Note: the PDK is modified. The flow below ran on IHP SG13G2 with a modified .lib file, in which the cells' delays, pin capacitances and power were randomly rescaled. The results are therefore not those of the original IHP SG13G2. The other PDK files (.lef, .gds, wire RC) are unchanged.

==> src/rtl/inst_memaccess_pkg.sv <==
// inst_memaccess_pkg: shared mem_op encodings, FSM states and byte-mask constants.
package inst_memaccess_pkg;
    localparam logic [2:0] MEMOP_B  = 3'd0;
    localparam logic [2:0] MEMOP_H  = 3'd1;
    localparam logic [2:0] MEMOP_W  = 3'd2;
    localparam logic [2:0] MEMOP_BU = 3'd4;
    localparam logic [2:0] MEMOP_HU = 3'd5;
    localparam logic [7:0] MASK_B = 8'h01;
    localparam logic [7:0] MASK_H = 8'h03;
    localparam logic [7:0] MASK_W = 8'h0F;
    typedef enum logic {IDLE = 1'b0, SPLIT = 1'b1} state_t;
    function automatic logic is_byte(input logic [2:0] op);
        return op == MEMOP_B || op == MEMOP_BU;
    endfunction
    function automatic logic is_half(input logic [2:0] op);
        return op == MEMOP_H || op == MEMOP_HU;
    endfunction
endpackage

==> src/rtl/inst_memaccess_mem_lane_align.sv <==
// inst_memaccess_mem_lane_align: load shift/extend over a two-word window and store byte-lane generation.
module inst_memaccess_mem_lane_align import inst_memaccess_pkg::*; (
    input  logic [2:0]  op,
    input  logic [1:0]  ofs,
    input  logic [31:0] lo,
    input  logic [31:0] hi,
    input  logic [31:0] sdata,
    output logic [31:0] ldata,
    output logic [7:0]  be,
    output logic [63:0] wdata
);
    logic [31:0] w;
    assign w = 32'({hi, lo} >> {ofs, 3'b000});
    assign ldata = op == MEMOP_B  ? {{24{w[7]}}, w[7:0]} :
                   op == MEMOP_H  ? {{16{w[15]}}, w[15:0]} :
                   op == MEMOP_BU ? {24'h0, w[7:0]} :
                   op == MEMOP_HU ? {16'h0, w[15:0]} : w;
    // Low nibble addresses the first word, high nibble spills into the next word.
    assign be = (is_byte(op) ? MASK_B : is_half(op) ? MASK_H : MASK_W) << ofs;
    assign wdata = {32'h0, sdata} << {ofs, 3'b000};
endmodule

==> src/rtl/inst_memaccess.sv <==
// inst_memaccess: memory-access stage with two-cycle misaligned split; define MEM_MISALIGN_TRAP_EN to trap misaligned accesses instead.
module inst_memaccess import inst_memaccess_pkg::*; #(
    parameter int AW = 32,
    parameter int DW = 32
) (
    input  logic          clk,
    input  logic          reset,
    input  logic          ex2mem_mem_en,
    input  logic          ex2mem_load,
    input  logic          ex2mem_store,
    input  logic [2:0]    ex2mem_mem_op,
    input  logic [AW-1:0] ex2mem_memaddr,
    input  logic [DW-1:0] ex2mem_wr_memwdata,
    input  logic          ex2mem_wr_reg,
    input  logic [4:0]    ex2mem_wr_regindex,
    input  logic [DW-1:0] ex2mem_wr_wdata,
    input  logic          ex2mem_exp,
    input  logic [DW-1:0] readram_rdata,
    input  logic [DW-1:0] memram_rdata,
    output logic          memram_en,
    output logic          memram_we,
    output logic [AW-1:0] memram_addr,
    output logic [3:0]    memram_be,
    output logic [DW-1:0] memram_wdata,
    output logic          mem_misaligned_exxeption,
    output logic [AW-1:0] mem2ex_memadr,
    output logic [2:0]    mem2ex_mem_op,
    output logic          mem2wb_wr_reg,
    output logic [4:0]    mem2wb_wr_regindex,
    output logic [DW-1:0] mem2wb_wr_wdata,
    output logic          mem2wb_exp
);
    state_t state, state_n;
    logic [DW-1:0] lo_q, sdata_q, ldata;
    logic [1:0] ofs, ofs_q;
    logic st_q, wr_reg_q, split, is_load, is_store, mis, trap, go_split, wr_ok, rd_nxt;
    logic [4:0] idx_q;
    logic [7:0] be;
    logic [63:0] wdata;
    logic [AW-1:0] word_addr, nxt_addr;
    assign split = state == SPLIT;
    assign is_load = ex2mem_load;
    assign is_store = ex2mem_store & ~ex2mem_load;
    assign ofs = ex2mem_memaddr[1:0];
    assign mis = (is_half(ex2mem_mem_op) && ofs == 2'd3) || (ex2mem_mem_op == MEMOP_W && ofs != 2'd0);
`ifdef MEM_MISALIGN_TRAP_EN
    assign trap = ex2mem_mem_en & mis;
`else
    assign trap = 1'b0;
`endif
    assign go_split = !split && ex2mem_mem_en && mis && !ex2mem_exp && !trap;
    assign wr_ok = !split && ex2mem_mem_en && is_store && !ex2mem_exp && !trap;
    assign rd_nxt = go_split && is_load;
    assign word_addr = {ex2mem_memaddr[AW-1:2], 2'b00};
    assign nxt_addr = word_addr + AW'(4);
    // One aligner serves both paths: live inputs in IDLE, latched split context in SPLIT.
    inst_memaccess_mem_lane_align u_mem_lane_align (
        .op    (split ? mem2ex_mem_op : ex2mem_mem_op),
        .ofs   (split ? ofs_q : ofs),
        .lo    (split ? lo_q : readram_rdata),
        .hi    (memram_rdata),
        .sdata (split ? sdata_q : ex2mem_wr_memwdata),
        .ldata (ldata),
        .be    (be),
        .wdata (wdata)
    );
    always_ff @(posedge clk or posedge reset)
        if (reset) state <= IDLE;
        else state <= state_n;
    always_comb state_n = split ? IDLE : go_split ? SPLIT : IDLE;
    always_comb begin
        mem_misaligned_exxeption = split;
        memram_en = !reset && (split ? st_q : (wr_ok || rd_nxt));
        memram_we = !reset && (split ? st_q : wr_ok);
        memram_addr = !memram_en ? '0 : split ? mem2ex_memadr : rd_nxt ? nxt_addr : word_addr;
        memram_be = !memram_we ? 4'h0 : split ? be[7:4] : be[3:0];
        memram_wdata = !memram_we ? '0 : split ? wdata[63:32] : wdata[31:0];
    end
    always_ff @(posedge clk or posedge reset)
        if (reset) begin
            lo_q <= '0;
            sdata_q <= '0;
            ofs_q <= '0;
            st_q <= 1'b0;
            wr_reg_q <= 1'b0;
            idx_q <= '0;
            mem2ex_memadr <= '0;
            mem2ex_mem_op <= '0;
            mem2wb_wr_reg <= 1'b0;
            mem2wb_wr_regindex <= '0;
            mem2wb_wr_wdata <= '0;
            mem2wb_exp <= 1'b0;
        end else begin
            if (go_split) begin
                lo_q <= readram_rdata;
                sdata_q <= ex2mem_wr_memwdata;
                ofs_q <= ofs;
                st_q <= is_store;
                wr_reg_q <= ex2mem_wr_reg;
                idx_q <= ex2mem_wr_regindex;
                mem2ex_memadr <= nxt_addr;
                mem2ex_mem_op <= ex2mem_mem_op;
            end
            if (split) begin
                mem2wb_wr_reg <= !st_q && wr_reg_q;
                mem2wb_wr_regindex <= idx_q;
                mem2wb_wr_wdata <= ldata;
                mem2wb_exp <= 1'b0;
            end else begin
                mem2wb_wr_reg <= ex2mem_wr_reg && !ex2mem_exp && !trap && !go_split && !(ex2mem_mem_en && is_store);
                mem2wb_wr_regindex <= ex2mem_wr_regindex;
                mem2wb_wr_wdata <= (ex2mem_mem_en && is_load) ? ldata : ex2mem_wr_wdata;
                mem2wb_exp <= ex2mem_exp || trap;
            end
        end
endmodule

==> config.mk <==
export PLATFORM = ihp-sg13g2
export DESIGN_NAME = inst_memaccess
export DESIGN_NICKNAME = d
export VERILOG_FILES = /design/src/rtl/inst_memaccess_pkg.sv /design/src/rtl/inst_memaccess_mem_lane_align.sv /design/src/rtl/inst_memaccess.sv
export SDC_FILE = /design/constraint.sdc
export NUM_CORES = 1
export LEC_CHECK = 0
export ABC_CLOCK_PERIOD_IN_PS = 7900
export BUFFER_PORTS_ARGS = -buffer_cell sg13g2_buf_1
export CORE_ASPECT_RATIO = 1.1
export CORE_UTILIZATION = 54
export DETAILED_ROUTE_END_ITERATION = 6
export HOLD_SLACK_MARGIN = 0.08
export LIB_FILES = /design/modified/sg13g2_stdcell_typ_1p20V_25C.lib
export MAX_ROUTING_LAYER = Metal4
export PLACE_DENSITY_LB_ADDON = 0.2
export SYNTH_ARGS = -nofsm -noshare
export SYNTH_HDL_FRONTEND = slang
export SYNTH_SLANG_ARGS = --single-unit
==> constraint.sdc <==
create_clock -name clk -period 7.9 [get_ports clk]
set_clock_uncertainty 0.15 [all_clocks]
set_input_delay 1.975 -clock clk [delete_from_list [all_inputs] [get_ports clk]]
set_output_delay 1.975 -clock clk [all_outputs]
set_load 0.01 [all_outputs]
==> ihp-sg13g2_excerpts/config.mk <==
# From ihp-sg13g2/config.mk (excerpt)
# The design's config.mk overrides what is set with ?=.
export DONT_USE_CELLS += \
sg13g2_lgcp_1 \
sg13g2_sighold \
sg13g2_slgcp_1 \
sg13g2_dfrbp_2
export IO_PLACER_V ?= Metal2
export IO_PLACER_H ?= Metal3
export CORE_MARGIN ?= 17.5
export PLACE_DENSITY ?= 0.65
export MIN_ROUTING_LAYER    ?= Metal2
export MAX_ROUTING_LAYER    ?= Metal5
==> ihp-sg13g2_excerpts/tech.lef <==
# From ihp-sg13g2/lef/sg13g2_tech.lef (excerpt)
LAYER Metal1
  TYPE ROUTING ;
  DIRECTION HORIZONTAL ;
  PITCH 0.42 ;
  WIDTH 0.16 ;
END Metal1
LAYER Metal2
  TYPE ROUTING ;
  DIRECTION VERTICAL ;
  PITCH 0.48 ;
  WIDTH 0.20 ;
END Metal2
LAYER Metal3
  TYPE ROUTING ;
  DIRECTION HORIZONTAL ;
  PITCH 0.42 ;
  WIDTH 0.20 ;
END Metal3
LAYER Metal4
  TYPE ROUTING ;
  DIRECTION VERTICAL ;
  PITCH 0.48 ;
  WIDTH 0.20 ;
END Metal4
LAYER Metal5
  TYPE ROUTING ;
  DIRECTION HORIZONTAL ;
  PITCH 0.42 ;
  WIDTH 0.20 ;
END Metal5
# From ihp-sg13g2/lef/sg13g2_stdcell.lef (excerpt)
SITE CoreSite
  CLASS CORE ;
  SIZE 0.48 BY 3.78 ;
END CoreSite
==> ihp-sg13g2_excerpts/setRC.tcl <==
# From ihp-sg13g2/setRC.tcl (excerpt)
# kohm/um and pF/um, for estimates until the routed wires are extracted.
set_layer_rc -layer Metal2 -resistance 2.53519E-03 -capacitance 1.69121E-04
set_layer_rc -layer Metal3 -resistance 1.54329E-03 -capacitance 1.82832E-04
set_layer_rc -layer Metal4 -resistance 6.31424E-04 -capacitance 1.66454E-04
set_layer_rc -layer Metal5 -resistance 6.84051E-04 -capacitance 8.57431E-05
set_wire_rc -signal -resistance 2.07259E-03 -capacitance 1.73072E-04
set_wire_rc -clock -resistance 2.48603E-03 -capacitance 1.44812E-04
==> ihp-sg13g2_excerpts/modified/cells.lib <==
/* Modified .lib (not the original IHP SG13G2 values) */
/* An excerpt, not the whole library; the values are the modified ones that the flow read. It holds,
   for a selection of cell families, the type with the most instances after synthesis (run 1). Some
   cells of the worst setup path after synthesis (run 1) are included. Delay tables are given for
   some arcs of that path, cut to the rows and columns near its slews and loads. Where several
   tables fit an arc's edges, the slowest sets its delay; tables that set no delay on this path are
   left out. The other tables are samples, cut to their first index points. Other cells, attributes
   and tables are omitted. */
/* /design/modified/sg13g2_stdcell_typ_1p20V_25C.lib (modified) */
library (sg13g2_stdcell_typ_1p20V_25C) {
  delay_model : table_lookup;
  capacitive_load_unit (1,pf);
  leakage_power_unit : "1pW";
  time_unit : "1ns";
  voltage_unit : "1V";
  nom_voltage : 1.2;
  power_lut_template (POWER_7x7ds1) {
    variable_1 : input_transition_time;
    variable_2 : total_output_net_capacitance;
  }
  lu_table_template (TIMING_DELAY_7x7ds1) {
    variable_1 : input_net_transition;
    variable_2 : total_output_net_capacitance;
  }
  power_lut_template (passive_POWER_7x1ds1) {
    variable_1 : input_transition_time;
  }
  cell (sg13g2_a21oi_1) {
    area : 9.072;
    cell_leakage_power : 70.9757;
    pin (Y) {
      direction : "output";
      function : "!((A1*A2)+B1)";
      timing () {
        related_pin : "B1";
        timing_sense : negative_unate;
        timing_type : combinational;
        when : "(A1 * !A2)";
        cell_rise (TIMING_DELAY_7x7ds1) {
          index_1 ("0.0966, 0.174");
          index_2 ("0.001, 0.0234, 0.039");
          values ( \
            "0.115788, 0.345253, 0.492391", \
            "0.142662, 0.399691, 0.548364" \
          );
        }
      }
    }
    pin (A1) {
      direction : "input";
      capacitance : 0.00334545;
      rise_capacitance : 0.00331437;
      fall_capacitance : 0.00337653;
    }
    pin (A2) {
      direction : "input";
      capacitance : 0.00338493;
      rise_capacitance : 0.00343636;
      fall_capacitance : 0.00333351;
    }
    pin (B1) {
      direction : "input";
      capacitance : 0.0031949;
      rise_capacitance : 0.00327317;
      fall_capacitance : 0.00311665;
    }
  }
  cell (sg13g2_and2_1) {
    area : 9.072;
    cell_leakage_power : 110.088;
    pin (X) {
      direction : "output";
      function : "(A*B)";
      timing () {
        related_pin : "A";
        timing_sense : positive_unate;
        timing_type : combinational;
        cell_rise (TIMING_DELAY_7x7ds1) {
          index_1 ("0.0186, 0.0966");
          index_2 ("0.001, 0.0234, 0.039");
          values ( \
            "0.0822089, 0.167502, 0.221693", \
            "0.122124, 0.208624, 0.262721" \
          );
        }
      }
    }
    pin (A) {
      direction : "input";
      capacitance : 0.00233916;
      rise_capacitance : 0.00234082;
      fall_capacitance : 0.00233748;
    }
    pin (B) {
      direction : "input";
      capacitance : 0.00233323;
      rise_capacitance : 0.00238234;
      fall_capacitance : 0.00228412;
    }
  }
  cell (sg13g2_buf_1) {
    area : 7.2576;
    cell_leakage_power : 71.7061;
    pin (X) {
      direction : "output";
      function : "A";
      timing () {
        related_pin : "A";
        timing_sense : positive_unate;
        timing_type : combinational;
        cell_fall (TIMING_DELAY_7x7ds1) {
          index_1 ("0.0186, 0.0966, 0.174, 0.3294, 0.6408");
          index_2 ("0.0234, 0.039");
          values ( \
            "0.16831, 0.222727", \
            "0.221732, 0.276253", \
            "0.255004, 0.309694", \
            "0.303559, 0.358101", \
            "0.370144, 0.424741" \
          );
        }
      }
    }
    pin (A) {
      direction : "input";
      capacitance : 0.00187861;
      rise_capacitance : 0.00190297;
      fall_capacitance : 0.00185426;
    }
  }
  cell (sg13g2_dfrbpq_1) {
    area : 48.9888;
    cell_leakage_power : 301.204;
    pin (Q) {
      direction : "output";
      function : "IQ";
      timing () {
        related_pin : "CLK";
        timing_sense : non_unate;
        timing_type : rising_edge;
        cell_rise (TIMING_DELAY_7x7ds1) {
          index_1 ("0.0186, 0.0966, 0.174");
          index_2 ("0.001, 0.0234, 0.039");
          values ( \
            "0.190701, 0.270298, 0.323144", \
            "0.236537, 0.316836, 0.369823", \
            "0.267853, 0.348005, 0.400979" \
          );
        }
      }
    }
    pin (CLK) {
      direction : "input";
      capacitance : 0.0026312;
      rise_capacitance : 0.00282088;
      fall_capacitance : 0.00240989;
      internal_power () {
        rise_power (passive_POWER_7x1ds1) {
          index_1 ("0.0186, 0.0966, 0.174");
          values ( \
            "0.00751182, 0.00724914, 0.00726709" \
          );
        }
      }
    }
    pin (D) {
      direction : "input";
      capacitance : 0.00134864;
      rise_capacitance : 0.00133905;
      fall_capacitance : 0.00135823;
    }
    pin (RESET_B) {
      direction : "input";
      capacitance : 0.00483233;
      rise_capacitance : 0.00484176;
      fall_capacitance : 0.00482446;
    }
    ff (IQ,IQN) {
      clear : "RESET_B'";
      clocked_on : "CLK";
      next_state : "D";
    }
  }
  cell (sg13g2_inv_1) {
    area : 5.4432;
    cell_leakage_power : 32.7617;
    pin (Y) {
      direction : "output";
      function : "!(A)";
      timing () {
        related_pin : "A";
        timing_sense : negative_unate;
        timing_type : combinational;
        cell_rise (TIMING_DELAY_7x7ds1) {
          index_1 ("0.0186, 0.0966");
          index_2 ("0.18, 0.3");
          values ( \
            "0.632171, 1.03638", \
            "0.687529, 1.09094" \
          );
        }
      }
    }
    pin (A) {
      direction : "input";
      capacitance : 0.00278143;
      rise_capacitance : 0.00283162;
      fall_capacitance : 0.00273124;
    }
  }
  cell (sg13g2_mux2_1) {
    area : 18.144;
    cell_leakage_power : 128.096;
    pin (X) {
      direction : "output";
      function : "(!S*A0)+(S*A1)";
      timing () {
        related_pin : "A0";
        timing_sense : positive_unate;
        timing_type : combinational;
        cell_rise (TIMING_DELAY_7x7ds1) {
          index_1 ("0.0186, 0.0966, 0.174");
          index_2 ("0.001, 0.0234, 0.039");
          values ( \
            "0.12753, 0.241528, 0.313183", \
            "0.184858, 0.299392, 0.371203", \
            "0.223868, 0.339844, 0.411886" \
          );
        }
      }
      internal_power () {
        related_pin : "S";
        rise_power (POWER_7x7ds1) {
          index_1 ("0.0186, 0.0966");
          index_2 ("0.001, 0.0234");
          values ( \
            "0.00753372, 0.00784962", \
            "0.00745791, 0.00775779" \
          );
        }
      }
    }
    pin (A0) {
      direction : "input";
      capacitance : 0.00236347;
      rise_capacitance : 0.00239956;
      fall_capacitance : 0.00232737;
    }
    pin (A1) {
      direction : "input";
      capacitance : 0.00245192;
      rise_capacitance : 0.00248787;
      fall_capacitance : 0.00241597;
    }
    pin (S) {
      direction : "input";
      capacitance : 0.00429276;
      rise_capacitance : 0.0043321;
      fall_capacitance : 0.00425343;
    }
  }
  cell (sg13g2_nand2_1) {
    area : 7.2576;
    cell_leakage_power : 62.5591;
    pin (Y) {
      direction : "output";
      function : "!(A*B)";
      timing () {
        related_pin : "A";
        timing_sense : negative_unate;
        timing_type : combinational;
        cell_fall (TIMING_DELAY_7x7ds1) {
          index_1 ("1.263, 2.5074");
          index_2 ("0.001, 0.0234");
          values ( \
            "0.145782, 0.46752", \
            "0.195411, 0.629724" \
          );
        }
      }
    }
    pin (A) {
      direction : "input";
      capacitance : 0.00305909;
      rise_capacitance : 0.0031033;
      fall_capacitance : 0.00301487;
    }
    pin (B) {
      direction : "input";
      capacitance : 0.00315681;
      rise_capacitance : 0.00328179;
      fall_capacitance : 0.00303181;
    }
  }
  cell (sg13g2_nor2_1) {
    area : 7.2576;
    cell_leakage_power : 61.3634;
    pin (Y) {
      direction : "output";
      function : "!(A+B)";
      timing () {
        related_pin : "A";
        timing_sense : negative_unate;
        timing_type : combinational;
        cell_rise (TIMING_DELAY_7x7ds1) {
          index_1 ("0.0186, 0.0966");
          index_2 ("0.001, 0.0234, 0.039");
          values ( \
            "0.0629219, 0.259375, 0.394044", \
            "0.0984159, 0.30606, 0.441182" \
          );
        }
      }
    }
    pin (A) {
      direction : "input";
      capacitance : 0.00328393;
      rise_capacitance : 0.00325315;
      fall_capacitance : 0.00331471;
    }
    pin (B) {
      direction : "input";
      capacitance : 0.00315258;
      rise_capacitance : 0.00323219;
      fall_capacitance : 0.00307297;
    }
  }
  cell (sg13g2_o21ai_1) {
    area : 9.072;
    cell_leakage_power : 119.042;
    pin (Y) {
      direction : "output";
      function : "!((A1+A2)*B1)";
      timing () {
        related_pin : "A1";
        timing_sense : negative_unate;
        timing_type : combinational;
        cell_rise (TIMING_DELAY_7x7ds1) {
          index_1 ("0.0186, 0.0966");
          index_2 ("0.001, 0.0234");
          values ( \
            "0.0721888, 0.241517", \
            "0.102976, 0.276515" \
          );
        }
      }
      internal_power () {
        related_pin : "B1";
        rise_power (POWER_7x7ds1) {
          index_1 ("0.0186, 0.0966");
          index_2 ("0.001, 0.0234, 0.039");
          values ( \
            "0.00155353, 0.00202463, 0.00201764", \
            "0.00141284, 0.00180812, 0.00184387" \
          );
        }
      }
    }
    pin (A1) {
      direction : "input";
      capacitance : 0.00306811;
      rise_capacitance : 0.0031524;
      fall_capacitance : 0.00298382;
    }
    pin (A2) {
      direction : "input";
      capacitance : 0.00303995;
      rise_capacitance : 0.00321006;
      fall_capacitance : 0.00286983;
    }
    pin (B1) {
      direction : "input";
      capacitance : 0.00292076;
      rise_capacitance : 0.00300265;
      fall_capacitance : 0.00283887;
    }
  }
  cell (sg13g2_or2_1) {
    area : 9.072;
    cell_leakage_power : 99.9586;
    pin (X) {
      direction : "output";
      function : "(A+B)";
      timing () {
        related_pin : "A";
        timing_sense : positive_unate;
        timing_type : combinational;
        cell_rise (TIMING_DELAY_7x7ds1) {
          index_1 ("0.0186, 0.0966, 0.174");
          index_2 ("0.001, 0.0234, 0.039");
          values ( \
            "0.0614397, 0.133352, 0.180694", \
            "0.101948, 0.174431, 0.22183", \
            "0.128072, 0.201502, 0.248857" \
          );
        }
      }
    }
    pin (A) {
      direction : "input";
      capacitance : 0.00219719;
      rise_capacitance : 0.00218878;
      fall_capacitance : 0.00220559;
    }
    pin (B) {
      direction : "input";
      capacitance : 0.00204444;
      rise_capacitance : 0.00209057;
      fall_capacitance : 0.00199829;
    }
  }
  cell (sg13g2_tielo) {
    area : 7.2576;
    cell_leakage_power : 49.1708;
    pin (L_LO) {
      direction : "output";
      function : "0";
    }
  }
  cell (sg13g2_xnor2_1) {
    area : 14.5152;
    cell_leakage_power : 95.4358;
    pin (Y) {
      direction : "output";
      function : "!(A^B)";
      timing () {
        related_pin : "A";
        timing_sense : non_unate;
        timing_type : combinational;
        cell_rise (TIMING_DELAY_7x7ds1) {
          index_1 ("0.0186, 0.0966, 0.174");
          index_2 ("0.001, 0.0234, 0.039");
          values ( \
            "0.0603797, 0.206921, 0.306745", \
            "0.090951, 0.242627, 0.342856", \
            "0.109942, 0.273467, 0.374562" \
          );
        }
      }
    }
    pin (A) {
      direction : "input";
      capacitance : 0.00477852;
      rise_capacitance : 0.00480673;
      fall_capacitance : 0.00475031;
    }
    pin (B) {
      direction : "input";
      capacitance : 0.00432506;
      rise_capacitance : 0.00434317;
      fall_capacitance : 0.00430696;
    }
  }
}
# results with the modified .lib
== Yosys cells after proc, flatten, opt, wreduce, memory -nomap -nowiden ==
Cells that the tools add are included.

* Bits in registers: 148
* Logic and storage cells: 81
* Output and inout port bits: 145
* Input bits: 175

* Eq/ne operators: 7
* Shifts and indexed selects: 3
* Bitwise operators: 2
* $add $sub $neg: 1
* Reduce and logical (&&, ||, !) cells: 29
* Muxes and demuxes: 26

{| class="wikitable"
|+ Operators by type and width
! operator !! number
|-
| 32-bit 2-to-1 mux || 13
|-
| 32-bit by 5-bit << shifter with 64-bit output || 1
|-
| 64-bit by 5-bit >> shifter with 32-bit output || 1
|-
| 32-bit by 3-bit adder with 32-bit output, second input constant || 1
|-
| 1-bit logical AND || 16
|-
| 4-bit 2-to-1 mux || 3
|-
| 3-bit == test, second input constant || 3
|-
| 8-bit 2-to-1 mux || 1
|-
| 8-bit by 2-bit << shifter with 8-bit output || 1
|-
| 3-bit by 1-bit == test with 1-bit output, second input constant || 2
|-
| 1-bit zero test || 6
|-
| 1-bit 2-to-1 mux || 6
|-
| 1-bit logical OR || 5
|-
| 5-bit 2-to-1 mux || 1
|-
| 3-bit by 2-bit == test with 1-bit output, second input constant || 1
|-
| 3-bit zero test || 1
|-
| 3-bit 2-to-1 mux || 1
|-
| 2-bit == test, second input constant || 1
|-
| 2-bit 2-to-1 mux || 1
|-
| 2-bit nonzero test || 1
|-
| 1-bit bitwise AND || 1
|-
| 1-bit NOT || 1
|}

== Depth between registers and ports, before layout ==
Gate-level depths: netlist (run 1).

* Depth after elaboration: 11
* Depth in mapped cells: 11
* Depth with buffers taken out: 7

== Modules after synthesis ==
A second synthesis (run 1) with hierarchy kept.

* Cells, all modules: 1161
* Area total of the unflattened synthesis: 19433.7 um2

{| class="wikitable"
|+ By module, submodules not included
! module !! sequential area each (um2) !! cells an instance !! instances !! area an instance (um2)
|-
| inst_memaccess || 7152.4 || 889 || 1 || 15772.6
|-
| inst_memaccess_mem_lane_align || 0.0 || 272 || 1 || 3661.2
|}

== Least setup slack after synthesis (run 1) ==
Ideal clock, no wire load.

* Path type: input-to-output
* Start: input port reset
* End: output port memram_wdata[16]
* Arrival: 5.501 ns
* Data required time: 5.775 ns
* Path buffers: 2
* Setup slack: 0.274 ns
* Stages on the path: 5
* Cells stage by stage: inv_1 > nand2_1 > buf_1 > buf_1 > a21oi_1

* Longest elaborated chain between the ends: 3

{| class="wikitable"
|+ Ends and longest elaborated chain
! element !! line !! RTL
|-
| start, declared || inst_memaccess.sv:7 || <nowiki>input logic reset,</nowiki>
|-
| 1-bit zero test (no line) || n/a ||
|-
| 1-bit logical AND || inst_memaccess.sv:74 || <nowiki>memram_we = !reset && (split ? st_q : wr_ok);</nowiki>
|-
| 32-bit 2-to-1 mux || inst_memaccess.sv:77 || <nowiki>memram_wdata = !memram_we ? '0 : split ? wdata[63:32] : wdata[31:0];</nowiki>
|-
| end, declared || inst_memaccess.sv:24 || <nowiki>output logic [DW-1:0] memram_wdata,</nowiki>
|}

No other way between the ends.

== Worst setup path after layout (run 1) ==
* Start: input port ex2mem_memaddr[0]
* End: output port memram_addr[6]

* Longest elaborated chain between the ends: 10
* Elaborated cells on any way between the ends: 14
* Classes of those cells: eq/ne (1); mux (4); reduce/logical (9)

{| class="wikitable"
|+ Ends and longest elaborated chain
! element !! line !! RTL
|-
| start, declared || inst_memaccess.sv:12 || <nowiki>input logic [AW-1:0] ex2mem_memaddr,</nowiki>
|-
| 2-bit == test / 2-bit nonzero test (equally long branches) || inst_memaccess.sv:45 || <nowiki>assign mis = (is_half(ex2mem_mem_op) && ofs == 2'd3) || (ex2mem_mem_op == MEMOP_W && ofs != 2'd0);</nowiki>
|-
| 1-bit logical AND || inst_memaccess.sv:45 ||
|-
| 1-bit logical OR * || inst_memaccess.sv:45 ||
|-
| 1-bit logical AND * (2 in a row) || inst_memaccess.sv:51 || <nowiki>assign go_split = !split && ex2mem_mem_en && mis && !ex2mem_exp && !trap;</nowiki>
|-
| 1-bit logical AND * || inst_memaccess.sv:53 || <nowiki>assign rd_nxt = go_split && is_load;</nowiki>
|-
| 1-bit logical OR || inst_memaccess.sv:73 || <nowiki>memram_en = !reset && (split ? st_q : (wr_ok || rd_nxt));</nowiki>
|-
| 1-bit 2-to-1 mux || inst_memaccess.sv:73 ||
|-
| 1-bit logical AND || inst_memaccess.sv:73 ||
|-
| 32-bit 2-to-1 mux * || inst_memaccess.sv:75 || <nowiki>memram_addr = !memram_en ? '0 : split ? mem2ex_memadr : rd_nxt ? nxt_addr : word_addr;</nowiki>
|-
| end, declared || inst_memaccess.sv:22 || <nowiki>output logic [AW-1:0] memram_addr,</nowiki>
|}

Mark *: on every way between the ends. The rest lies on a longest branch, timed or not.

== The excerpt's cells in the synthesized netlist (run 1) ==
{| class="wikitable"
|+ Cells by type
! cell !! number !! area of all instances (um2)
|-
| mux2_1 || 221 || 4009.8
|-
| dfrbpq_1 || 138 || 6760.5
|-
| nand2_1 || 93 || 675.0
|-
| o21ai_1 || 83 || 753.0
|-
| nor2_1 || 68 || 493.5
|-
| a21oi_1 || 67 || 607.8
|-
| buf_1 || 42 || 304.8
|-
| xnor2_1 || 37 || 537.1
|-
| and2_1 || 22 || 199.6
|-
| inv_1 || 20 || 108.9
|-
| or2_1 || 2 || 18.1
|-
| tielo || 1 || 7.3
|-
| other types (27) || 235 || 2856.4
|-
| total || 1029 || 17331.7
|}

== Worst setup path after synthesis (run 1), arc by arc ==
Ideal clock, no wire load.

* Path type: input-to-output
* Arrival at the input port: 1.9750 ns

{| class="wikitable"
|+ Arc by arc
! cell !! timing arc !! transitions !! input slew (ns) !! output load (pF) !! arc delay (ns)
|-
| inv_1 || A -> Y || fall -> rise || 0.0000 || 0.6744 || 2.2850
|-
| nand2_1 || A -> Y || rise -> fall || 3.3133 || 0.0080 || 0.3855
|-
| buf_1 || A -> X || fall -> fall || 0.4059 || 0.0286 || 0.3382
|-
| buf_1 || A -> X || fall -> fall || 0.1568 || 0.0316 || 0.2762
|-
| a21oi_1 || B1 -> Y || fall -> rise || 0.1644 || 0.0100 || 0.2412
|}

* Arrival: 5.5011 ns
* Data required time: 5.7750 ns
* Setup slack: 0.2739 ns

# results with the modified .lib
==> key figures, run 1 <==
Run status
  • Outcome: finished, violations left
  • Violated checks: fanout limit

STA
  • Unrepaired setup endpoints after global routing: false
  • Slew HR: 0.741
  • Hold violation count in the final report: 0
  • Highest achievable clock rate: around 0.15 GHz
  • Count of endpoints failing setup in the final report: 0
  • Final number of max-transition violations: 0
  • Transition time at the pin with the least slew margin: 0.651 ns
  • Min Tclk post-route: 6.79 ns
  • Max-fanout violation count: 1
  • Crit path setup slack, layout: ~1.1 ns
  • Setup TNS: 0 ns
  • Period utilisation layout: 0.860

Routing
  • Total Routed Length: 41100 um
  • Count of TritonRoute iterations in the first routing pass: 4
  • Initial DRC count: between 300 and 400
  • Metal2 wire length: 21000 um
  • Wire per inst: between 20 and 30 um
  • Vias post-DR: approximately 8600
  • Remaining number of nets flagged by the antenna check after routing: 0
  • Metal4 wire length: around 1200 um
  • Number of remaining DRC errors: 0
  • Sum of Metal3 wire segment lengths after detailed routing: 19000 um
  • Top layer reached by signal wires: Metal4
  • Via-to-Cell Ratio: ~6.0

Floorplan
  • Number of I/O pins: 320
  • Floorplan core area: 0.0316 sq mm
  • Count of inserted tapcells: 0
  • Starting density of the core: 0.549
  • Placement row count: a little under 50
  • Die footprint: about 0.046 sq mm
  • Vertical die dimension: 223 um
  • Die width: 206 um

Critical path
  • Largest driver fanout on the critical path: 8
  • Most used cell along the critical path: buf_1
  • Maximum cell stage delay along the critical path: 0.43 ns
  • Data arrival at the endpoint of the critical path: 4.67 ns
  • Crit. End Element: primary output
  • Crit-path cells: buf_1, a21oi_1, nor3_2, nand3_1, a21o_2, inv_4, buf_1, buf_1, o21ai_1, a21oi_1, buf_1
  • CP Data Required Time: approximately 5.8 ns
  • Sort of element at the start of the critical path: input pin
  • Slowest cell on the critical path: nand3_1
  • WS Path Type: input pin to primary output

Finish
  • Largest registers ranked by flip-flop count: lo_q: 32 flops, mem2wb_wr_wdata: 32 flops, mem2ex_memadr: 30 flops
  • Post-layout util: 0.664
  • Leading cell type in the layout, fill and taps excluded: buf_1
  • Proportion of layout cells with a drive suffix above 1: 0.0507
  • Synth-to-layout area growth: 20.8%
  • Ant. Diodes: 0
  • Net count of the finished layout: 1586
  • Most frequent cells in the layout: 431 x buf_1, 221 x mux2_1, 138 x dfrbpq_1

GRT
  • Via count of the first global-routing pass: 8862
  • Global router's overall resource usage: 0.161
  • Wire length of the first global-routing pass: a little over 60000 um
  • Global-route congestion overflow total: 0
  • Initial antenna violation count: 0
  • Largest net degree at the start of global routing: 17

Synthesis
  • Gate count after technology mapping: 1029
  • Dominant register cell in the synthesized netlist: dfrbpq_1
  • Sequential cell area fraction in the yosys report: 0.390
  • Count of yosys warnings during synthesis: 1
  • Synth Cell Area: 0.0173 sq mm
  • Post-Synthesis Mean Instance Area: approximately 17 sq um
  • Count of different cell masters after synthesis: 39
  • Number of flip-flops and latches in the synthesized netlist: roughly 140

Placement
  • Gp weighted congestion: about 0.75
  • Worst setup slack after placement: 1.10 ns
  • Detailed placer's ending HPWL: 33700 um
  • Number of input and output port buffers inserted: 307

Clock tree
  • Number of gates resized after CTS: 0
  • Clock slew at the register clock pins of the worst setup and hold paths: 0.04 ns
  • Source-to-sink clock delay at the later pin of the worst-skew pair: 0.57 ns
  • Post-CTS setup buffer count: 0
  • Maximum buffer depth of the clock tree: 3
  • Root buffer cell: buf_8
  • Number of H-tree levels: 5
  • Number of buffers created by CTS: 49
  • Clock Sinks: 138
  • Number of hold buffers added after cts: 0
  • CTS tree: built

Pwr
  • Leakage Power: 0.608 uW
  • Max VDD drop: 3140 uV
  • Cell area power density: 88.3 mW/mm^2

Hold path
  • Type of the worst min-delay path: register to register

Run
  • # Max-Cap Violations: 0
## layer usage
layer   vias up  GRT usage
Metal1     4471          -
Metal5        -          -
Metal4        0    0.00255
Metal2     3918      0.283
Metal3      175      0.189
## power breakdown
group / total, uW / internal, uW / switching [uW]
combinational: 322 / 153 / 169
clock: 699 / 465 / 233
sequential: 828 / 765 / 63.5
## worst max-delay path: cells and delay by family
family	cells	cell delay, ns
AOI/OAI and AO/OA	4	0.84
buffers and inverters	5	1.00
and+or+nand+nor	2	0.84
## metrics by stage
step                instances  power (uW)  hold WS [ns]  instance area, sq um
global route             1419        1940         0.225                 20900
detailed placement       1360        1150         0.192                 19400
CTS                      1419        1860         0.212                 20900
floorplan                1032        1050         0.172                 17400
finish                   1419        1850         0.208                 20900
global placement         1360        1140         0.188                 19400
## cell usage after synthesis, drive strengths merged, types with 2 or more instances
cell type	number	area (sq um)
a21o	21	269
a21oi	78	767
a22oi	33	358
and2	22	200
and3	4	50.8
and4	2	29.0
buf	103	1100
dfrbpq	138	6760
inv	22	127
mux2	224	4070
nand2	93	675
nand2b	5	45.4
nand3	13	118
nand3b	2	25.4
nand4	16	174
nor2	69	504
nor2b	10	90.7
nor3	26	265
nor4	2	32.7
o21ai	83	753
or2	2	18.1
xnor2	37	537
xor2	20	290
## final cells by class
class	count	area [sq um]
fill	1616	10600
multi-input combinational	765	9340
sequential	138	6760
timing repair buffer	431	3130
clock buffer	49	1500
inverter	22	127
clock inverter	10	54.4
tie	4	29.0
## path summary, 6_finish.rpt
kind | end | slack (ns) | depth (start not counted) | from
setup / recovery | memram_addr[6] | 1.11 | 11 | ex2mem_memaddr[0]
hold / removal | mem2ex_memadr[2]$_DFFE_PP0P_ | 0.21 | 2 | mem2ex_memadr[2]$_DFFE_PP0P_
setup reg to reg | mem2wb_wr_wdata[29]$_DFF_PP0_ | 3.52 | 12 | mem_misaligned_exxeption$_DFF_PP0_
hold reg to reg | mem2ex_memadr[2]$_DFFE_PP0P_ | 0.21 | 2 | mem2ex_memadr[2]$_DFFE_PP0P_
max in group asynchronous | mem2wb_wr_wdata[10]$_DFF_PP0_ | 3.72 | 8 | reset
min in group asynchronous | mem2ex_memadr[16]$_DFFE_PP0P_ | 1.97 | 3 | reset
## cell families (layout without fill, tap and decap cells)
| family | after synthesis | after routing | share of synthesized area |
|---|---|---|---|
| buf+inv | 125 | 512 | 0.0708 |
| simple gates | 267 | 267 | 0.129 |
| compound gates | 216 | 216 | 0.125 |
| xor+xnor | 57 | 57 | 0.0477 |
| flops | 138 | 138 | 0.390 |
| other cells | 1 | 4 | 0.000419 |
| mux | 225 | 225 | 0.237 |
No activity file was read; power rests on OpenSTA's default activity.
==> inputs of run 2 (changes only) <==
--- a/config.mk
+++ b/config.mk
@@ -7,8 +7,10 @@
 export LEC_CHECK = 0
 export ABC_CLOCK_PERIOD_IN_PS = 7900
 export BUFFER_PORTS_ARGS = -buffer_cell sg13g2_buf_1
+export CELL_PAD_IN_SITES_DETAIL_PLACEMENT = 2
+export CELL_PAD_IN_SITES_GLOBAL_PLACEMENT = 2
 export CORE_ASPECT_RATIO = 1.1
-export CORE_UTILIZATION = 54
+export CORE_UTILIZATION = 34
 export DETAILED_ROUTE_END_ITERATION = 6
 export HOLD_SLACK_MARGIN = 0.08
 export LIB_FILES = /design/modified/sg13g2_stdcell_typ_1p20V_25C.lib
# results with the modified .lib
==> run 2 against run 1 <==
Effect of this change: the run still ends with fanout limit unresolved; clock-buffer cell count stayed put; non-clock buffer count is 2 higher; largest cell class unchanged; critical path depth stayed put; via count is 0.34% lower.
==> key figures, run 2 (synthesized netlist as in run 1, its figures left out) <==
Run status
  • Outcome: finished, violations left
  • Violated checks: fanout limit

Routing
  • Metal4 wire length: 409 um (-65%)
  • Sum of Metal3 wire segment lengths after detailed routing: 22900 um (+21%)
  • Vias post-DR: 8535 (-0.34%)
  • Number of remaining DRC errors: 0 (unchanged)
  • Remaining number of nets flagged by the antenna check after routing: 0 (unchanged)
  • Initial DRC count: 326 (-14%)
  • Via-to-Cell Ratio: 6.01 (-0.48%)
  • Count of TritonRoute iterations in the first routing pass: 4 (unchanged)
  • Total Routed Length: 49800 um (+21%)
  • Metal2 wire length: 26500 um (+26%)
  • Wire per inst: 35.0 um (+21%)

Critical path
  • Largest driver fanout on the critical path: 8 (unchanged)
  • Crit-path cells: buf_1, a21oi_1, nor3_2, nand3_1, a21o_2, inv_4, buf_2, buf_1, o21ai_1, a21oi_1, buf_1
  • Crit. End Element: primary output
  • Maximum cell stage delay along the critical path: 0.46 ns (+0.03 ns)
  • Most used cell along the critical path: buf_1
  • Sort of element at the start of the critical path: input pin
  • CP Data Required Time: 5.78 ns (about the same)
  • Slowest cell on the critical path: nor3_2
  • Data arrival at the endpoint of the critical path: 4.68 ns (about the same)
  • WS Path Type: input pin to primary output

Floorplan
  • Number of I/O pins: 320 (unchanged)
  • Placement row count: 62 (+27%)
  • Starting density of the core: 0.345 (-0.204)
  • Vertical die dimension: 272 um (+22%)
  • Floorplan core area: 0.0503 sq mm (+59%)
  • Count of inserted tapcells: 0 (unchanged)
  • Die footprint: 0.0680 sq mm (+48%)
  • Die width: 250 um (+22%)

Finish
  • Final instance area: 0.0210 sq mm (about the same)
  • Leading cell type in the layout, fill and taps excluded: buf_1
  • Largest registers ranked by flip-flop count: lo_q: 32 flops, mem2wb_wr_wdata: 32 flops, mem2ex_memadr: 30 flops
  • Ant. Diodes: 0 (unchanged)
  • Most frequent cells in the layout: 432 x buf_1, 221 x mux2_1, 138 x dfrbpq_1
  • Net count of the finished layout: 1588 (+0.13%)
  • Synth-to-layout area growth: 20.9% (about the same)
  • Proportion of layout cells with a drive suffix above 1: 0.0514 (+0.000632)

Clock tree
  • Number of buffers created by CTS: 49 (unchanged)
  • Number of hold buffers added after cts: 0 (unchanged)
  • Root buffer cell: buf_8
  • Number of H-tree levels: 5 (unchanged)
  • Maximum buffer depth of the clock tree: 3 (unchanged)
  • Number of gates resized after CTS: 0 (unchanged)
  • Post-CTS setup buffer count: 0 (unchanged)
  • CTS tree: built
  • Source-to-sink clock delay at the later pin of the worst-skew pair: 0.59 ns (+0.02 ns)
  • Clock Sinks: 138 (unchanged)
  • Clock slew at the register clock pins of the worst setup and hold paths: 0.04 ns (about the same)

GRT
  • Global-route congestion overflow total: 0 (unchanged)
  • Initial antenna violation count: 0 (unchanged)
  • Wire length of the first global-routing pass: 74400 um (+21%)
  • Via count of the first global-routing pass: 9692 (+9.4%)
  • Largest net degree at the start of global routing: 17 (unchanged)
  • Global router's overall resource usage: 0.133 (-0.0283)

Placement
  • Detailed placer's ending HPWL: 41000 um (+22%)
  • Placed Area: 0.0194 sq mm (about the same)
  • Gp weighted congestion: 0.705 (-5.5%)
  • Number of input and output port buffers inserted: 307 (unchanged)
  • Worst setup slack after placement: 1.08 ns (-0.0141 ns)

Pwr
  • Max VDD drop: 4200 uV (+34%)
  • Leakage Power: 1.56 uW (+160%)
  • Cell area power density: 89.6 mW/mm^2 (+1.5%)

STA
  • Max-fanout violation count: 1 (unchanged)
  • Unrepaired setup endpoints after global routing: false
  • Slew HR: 0.700 (-0.0400)
  • Setup TNS: 0 ns (unchanged)
  • Count of endpoints failing setup in the final report: 0 (unchanged)
  • Min Tclk post-route: 6.80 ns (+0.00776 ns)
  • Crit path setup slack, layout: 1.10 ns (-0.00776 ns)
  • Highest achievable clock rate: 0.147 GHz (-0.11%)
  • Transition time at the pin with the least slew margin: 0.751 ns (+0.100 ns)
  • Hold violation count in the final report: 0 (unchanged)
  • Final number of max-transition violations: 0 (unchanged)
  • Period utilisation layout: 0.861 (+0.000982)

Run
  • # Max-Cap Violations: 0 (unchanged)

Hold path
  • Type of the worst min-delay path: register to register
[run 2: metal layers]
layer / vias up / part of all wire / GRT usage
Metal5: - / 0 / -
Metal4: 0 / 0.0082 / 0
Metal2: 4010 / 0.53 / 0.234
Metal3: 53 / 0.46 / 0.158
Metal1: 4472 / - / -
[run 2: final cells by class]
cell class,count,area (sq um)
Inverter,22,127
Clock inverter,10,54.4
Fill cell,3385,29300
Clock buffer,49,1500
Timing Repair Buffer,433,3140
Multi-Input combinational cell,765,9340
Tie cell,4,29.0
Sequential cell,138,6760
[run 2: critical path: cells and delay by family]
kind	cells	cell delay, ns
compound gates	4	0.92
simple gates	2	0.65
buf+inv	5	1.13
[run 2: worst paths after layout]
check                                                   startpoint                            end  slack, ns  depth (start not counted)
worst min register to register        mem2ex_memadr[4]$_DFFE_PP0P_   mem2ex_memadr[4]$_DFFE_PP0P_       0.21                          2
min in group asynchronous                                    reset  mem2ex_memadr[24]$_DFFE_PP0P_       1.96                          3
worst max-delay path                             ex2mem_memaddr[1]                memram_addr[14]       1.10                         11
worst min-delay path                  mem2ex_memadr[4]$_DFFE_PP0P_   mem2ex_memadr[4]$_DFFE_PP0P_       0.21                          2
max in group asynchronous                                    reset  mem2wb_wr_wdata[24]$_DFF_PP0_       3.63                          9
worst max register to register  mem_misaligned_exxeption$_DFF_PP0_  mem2wb_wr_wdata[30]$_DFF_PP0_       3.73                         11
[run 2: report_power, final]
group	total, uW	internal (uW)	switching (uW)
logic	332	154	178
registers	830	764	65.6
clock network	716	466	249
total	1880	1380	492
[run 2: stage by stage]
step | total power, uW | instances | hold WS, ns | utilization
2_1_floorplan | 1050 | 1032 | 0.172 | -
3_3_place_gp | 1160 | 1362 | 0.189 | 0.386
3_5_place_dp | 1170 | 1362 | 0.197 | 0.386
4_1_cts | 1890 | 1421 | 0.211 | 0.417
5_1_grt | 1980 | 1421 | 0.226 | 0.417
6_report | 1880 | 1421 | 0.206 | 0.417
==> inputs of run 3 (changes only) <==
--- a/config.mk
+++ b/config.mk
@@ -16,6 +16,7 @@
 export LIB_FILES = /design/modified/sg13g2_stdcell_typ_1p20V_25C.lib
 export MAX_ROUTING_LAYER = Metal4
 export PLACE_DENSITY_LB_ADDON = 0.2
+export RECOVER_POWER = 25
 export SYNTH_ARGS = -nofsm -noshare
 export SYNTH_HDL_FRONTEND = slang
 export SYNTH_SLANG_ARGS = --single-unit
# results with the modified .lib
==> run 3 against run 2 <==
Effect of this change: the run still ends with fanout limit unresolved; core utilization is essentially flat; combinational power about the same; register-to-register slack barely moved; setup slack got worse by 0.34 ns; critical path depth down 1; sequential power barely moved; flip-flop and latch count unchanged; wire length about the same; cell area hardly changed; power is essentially flat; largest power group unchanged; highest routed layer unchanged.
==> key figures, run 3 (synthesized netlist as in run 1, its figures left out) <==
Run status
  • Outcome: finished, violations left
  • Violated checks: fanout limit

Pwr
  • Cell area power density: 89.6 mW/mm^2 (about the same)
  • Leakage Power: 1.56 uW (about the same)
  • Max VDD drop: 4200 uV (about the same)

STA
  • Count of endpoints failing setup in the final report: 0 (unchanged)
  • Min Tclk post-route: 7.14 ns (+0.343 ns)
  • Period utilisation layout: 0.904 (+0.0434)
  • Crit path setup slack, layout: 0.756 ns (-0.343 ns)
  • Max-fanout violation count: 1 (unchanged)
  • Transition time at the pin with the least slew margin: 0.794 ns (+0.0430 ns)
  • Unrepaired setup endpoints after global routing: false
  • Slew HR: 0.683 (-0.0172)
  • Final number of max-transition violations: 0 (unchanged)
  • Hold violation count in the final report: 0 (unchanged)
  • Highest achievable clock rate: 0.140 GHz (-4.8%)
  • Setup TNS: 0 ns (unchanged)

Finish
  • Final instance area: 0.0209 sq mm (about the same)
  • Most frequent cells in the layout: 432 x buf_1, 221 x mux2_1, 138 x dfrbpq_1
  • Area of the multi-input gates: 0.00933 sq mm (about the same)
  • Final std cells w/o fill: 1421 (unchanged)
  • Synth-to-layout area growth: 20.9% (about the same)
  • Post-layout util: 0.417 (about the same)
  • Filler cell count in the final layout: 3384 (-0.030%)
  • Net count of the finished layout: 1588 (unchanged)
  • Register Area: 0.00676 sq mm (unchanged)
  • Largest registers ranked by flip-flop count: lo_q: 32 flops, mem2wb_wr_wdata: 32 flops, mem2ex_memadr: 30 flops
  • Leading cell type in the layout, fill and taps excluded: buf_1
  • Ant. Diodes: 0 (unchanged)
  • Proportion of layout cells with a drive suffix above 1: 0.0500 (-0.00141)

Clock tree
  • CTS tree: built
  • Number of H-tree levels: 5 (unchanged)
  • Clock slew at the register clock pins of the worst setup and hold paths: 0.04 ns (about the same)
  • Number of buffers created by CTS: 49 (unchanged)
  • Source-to-sink clock delay at the later pin of the worst-skew pair: 0.59 ns (about the same)
  • Root buffer cell: buf_8
  • Post-CTS setup buffer count: 0 (unchanged)
  • Maximum buffer depth of the clock tree: 3 (unchanged)
  • Number of hold buffers added after cts: 0 (unchanged)
  • Number of gates resized after CTS: 0 (unchanged)
  • Clock Sinks: 138 (unchanged)

Critical path
  • FF-to-FF path depth: 11 (unchanged)
  • Most used cell along the critical path: buf_1
  • Data arrival at the endpoint of the critical path: 5.02 ns (+0.34 ns)
  • Crit-path cells: buf_1, a21oi_1, nor3_1, nand2_1, inv_1, buf_1, nand4_1, xor2_1, a21oi_1, buf_1
  • CP Data Required Time: 5.78 ns (about the same)
  • Slowest cell on the critical path: nor3_1
  • Maximum cell stage delay along the critical path: 0.73 ns (+0.27 ns)
  • Crit. End Element: primary output
  • Sort of element at the start of the critical path: input pin
  • Worst reg2reg endpoint: mem2wb_wr_wdata[30]$_DFF_PP0_
  • WS Path Type: input pin to primary output
  • Worst flop-to-flop path startpoint: mem_misaligned_exxeption$_DFF_PP0_
  • Largest driver fanout on the critical path: 8 (unchanged)
  • R2R setup slack: 3.73 ns (about the same)

GRT
  • Global-route congestion overflow total: 0 (unchanged)
  • Global router's overall resource usage: 0.133 (unchanged)
  • Initial antenna violation count: 0 (unchanged)
  • Via count of the first global-routing pass: 9692 (unchanged)
  • Wire length of the first global-routing pass: 74400 um (unchanged)
  • Largest net degree at the start of global routing: 17 (unchanged)

Placement
  • Placed insts: 1362 (unchanged)
  • Placed Area: 0.0194 sq mm (unchanged)
  • Gp weighted congestion: 0.705 (unchanged)
  • Number of input and output port buffers inserted: 307 (unchanged)
  • Detailed placer's ending HPWL: 41000 um (unchanged)
  • Worst setup slack after placement: 1.08 ns (unchanged)

Routing
  • Via-to-Cell Ratio: 6.01 (unchanged)
  • Metal4 wire length: 409 um (unchanged)
  • Initial DRC count: 326 (unchanged)
  • Top layer reached by signal wires: Metal4
  • Total Routed Length: 49800 um (about the same)
  • Wire per inst: 35.0 um (about the same)
  • Metal2 wire length: 26500 um (about the same)
  • Sum of Metal3 wire segment lengths after detailed routing: 22900 um (about the same)
  • Number of remaining DRC errors: 0 (unchanged)
  • Count of TritonRoute iterations in the first routing pass: 4 (unchanged)
  • Vias post-DR: 8535 (unchanged)
  • Remaining number of nets flagged by the antenna check after routing: 0 (unchanged)

Floorplan
  • Floorplan core area: 0.0503 sq mm (unchanged)
  • Die footprint: 0.0680 sq mm (unchanged)
  • Vertical die dimension: 272 um (unchanged)
  • Placement row count: 62 (unchanged)
  • Number of I/O pins: 320 (unchanged)
  • Starting density of the core: 0.345 (unchanged)
  • Count of inserted tapcells: 0 (unchanged)
  • Die width: 250 um (unchanged)

Hold path
  • Start point of the worst hold path: mem2ex_memadr[4]$_DFFE_PP0P_
  • Type of the worst min-delay path: register to register
  • Hold path depth: 2 (unchanged)
  • Hold EP: mem2ex_memadr[4]$_DFFE_PP0P_

Run
  • # Max-Cap Violations: 0 (unchanged)
[run 3: cell types whose count changed in the layout (fill, tap and decap cells not counted)]
cell | before | now
nor3_1 | 22 | 23
nor3_2 | 4 | 3
inv_2 | 1 | 0
inv_1 | 30 | 31
[run 3: power breakdown]
| group | switching (uW) | total [uW] | internal (uW) |
|---|---|---|---|
| registers | 65.6 | 830 | 764 |
| clock network | 249 | 716 | 466 |
| logic | 178 | 331 | 154 |
[run 3: per-layer routing]
| metal | track usage | vias up |
|---|---|---|
| Metal1 | - | 4472 |
| Metal2 | 0.234 | 4010 |
| Metal3 | 0.158 | 53 |
| Metal4 | 0 | 0 |
| Metal5 | - | - |
[run 3: cell type report]
type                    instances  share of cell area
multi-input cells             765               0.445
flip-flops and latches        138               0.323
repair buffers                433               0.150
clock buffers                  49              0.0718
inverters                      22             0.00598
clock inverters                10             0.00260
tie cells                       4             0.00139
[run 3: how the worst max path moves through the flow]
stage               slack, ns                to  cells after the start              start
floorplan                0.27  memram_wdata[16]                      5              reset
global placement         1.12   memram_addr[14]                     11  ex2mem_memaddr[1]
detailed placement       1.08   memram_addr[14]                     11  ex2mem_memaddr[1]
CTS                      1.08   memram_addr[14]                     11  ex2mem_memaddr[1]
global route             0.41   memram_addr[10]                     10  ex2mem_memaddr[1]
finish                   0.76   memram_addr[10]                     10  ex2mem_memaddr[1]
[run 3: critical path, delay by kind of cell]
kind | cells | cell delay [ns]
buffers and inverters | 4 | 1.27
and+or+nand+nor | 3 | 1.12
AOI/OAI and AO/OA | 2 | 0.51
xor gates and xnor gates | 1 | 0.15
[run 3: through the flow]
step	power, uW	hold slack, ns
floorplan	1050	0.172
global placement	1160	0.189
detailed placement	1170	0.197
CTS	1890	0.211
global route	1980	0.226
finish	1880	0.204
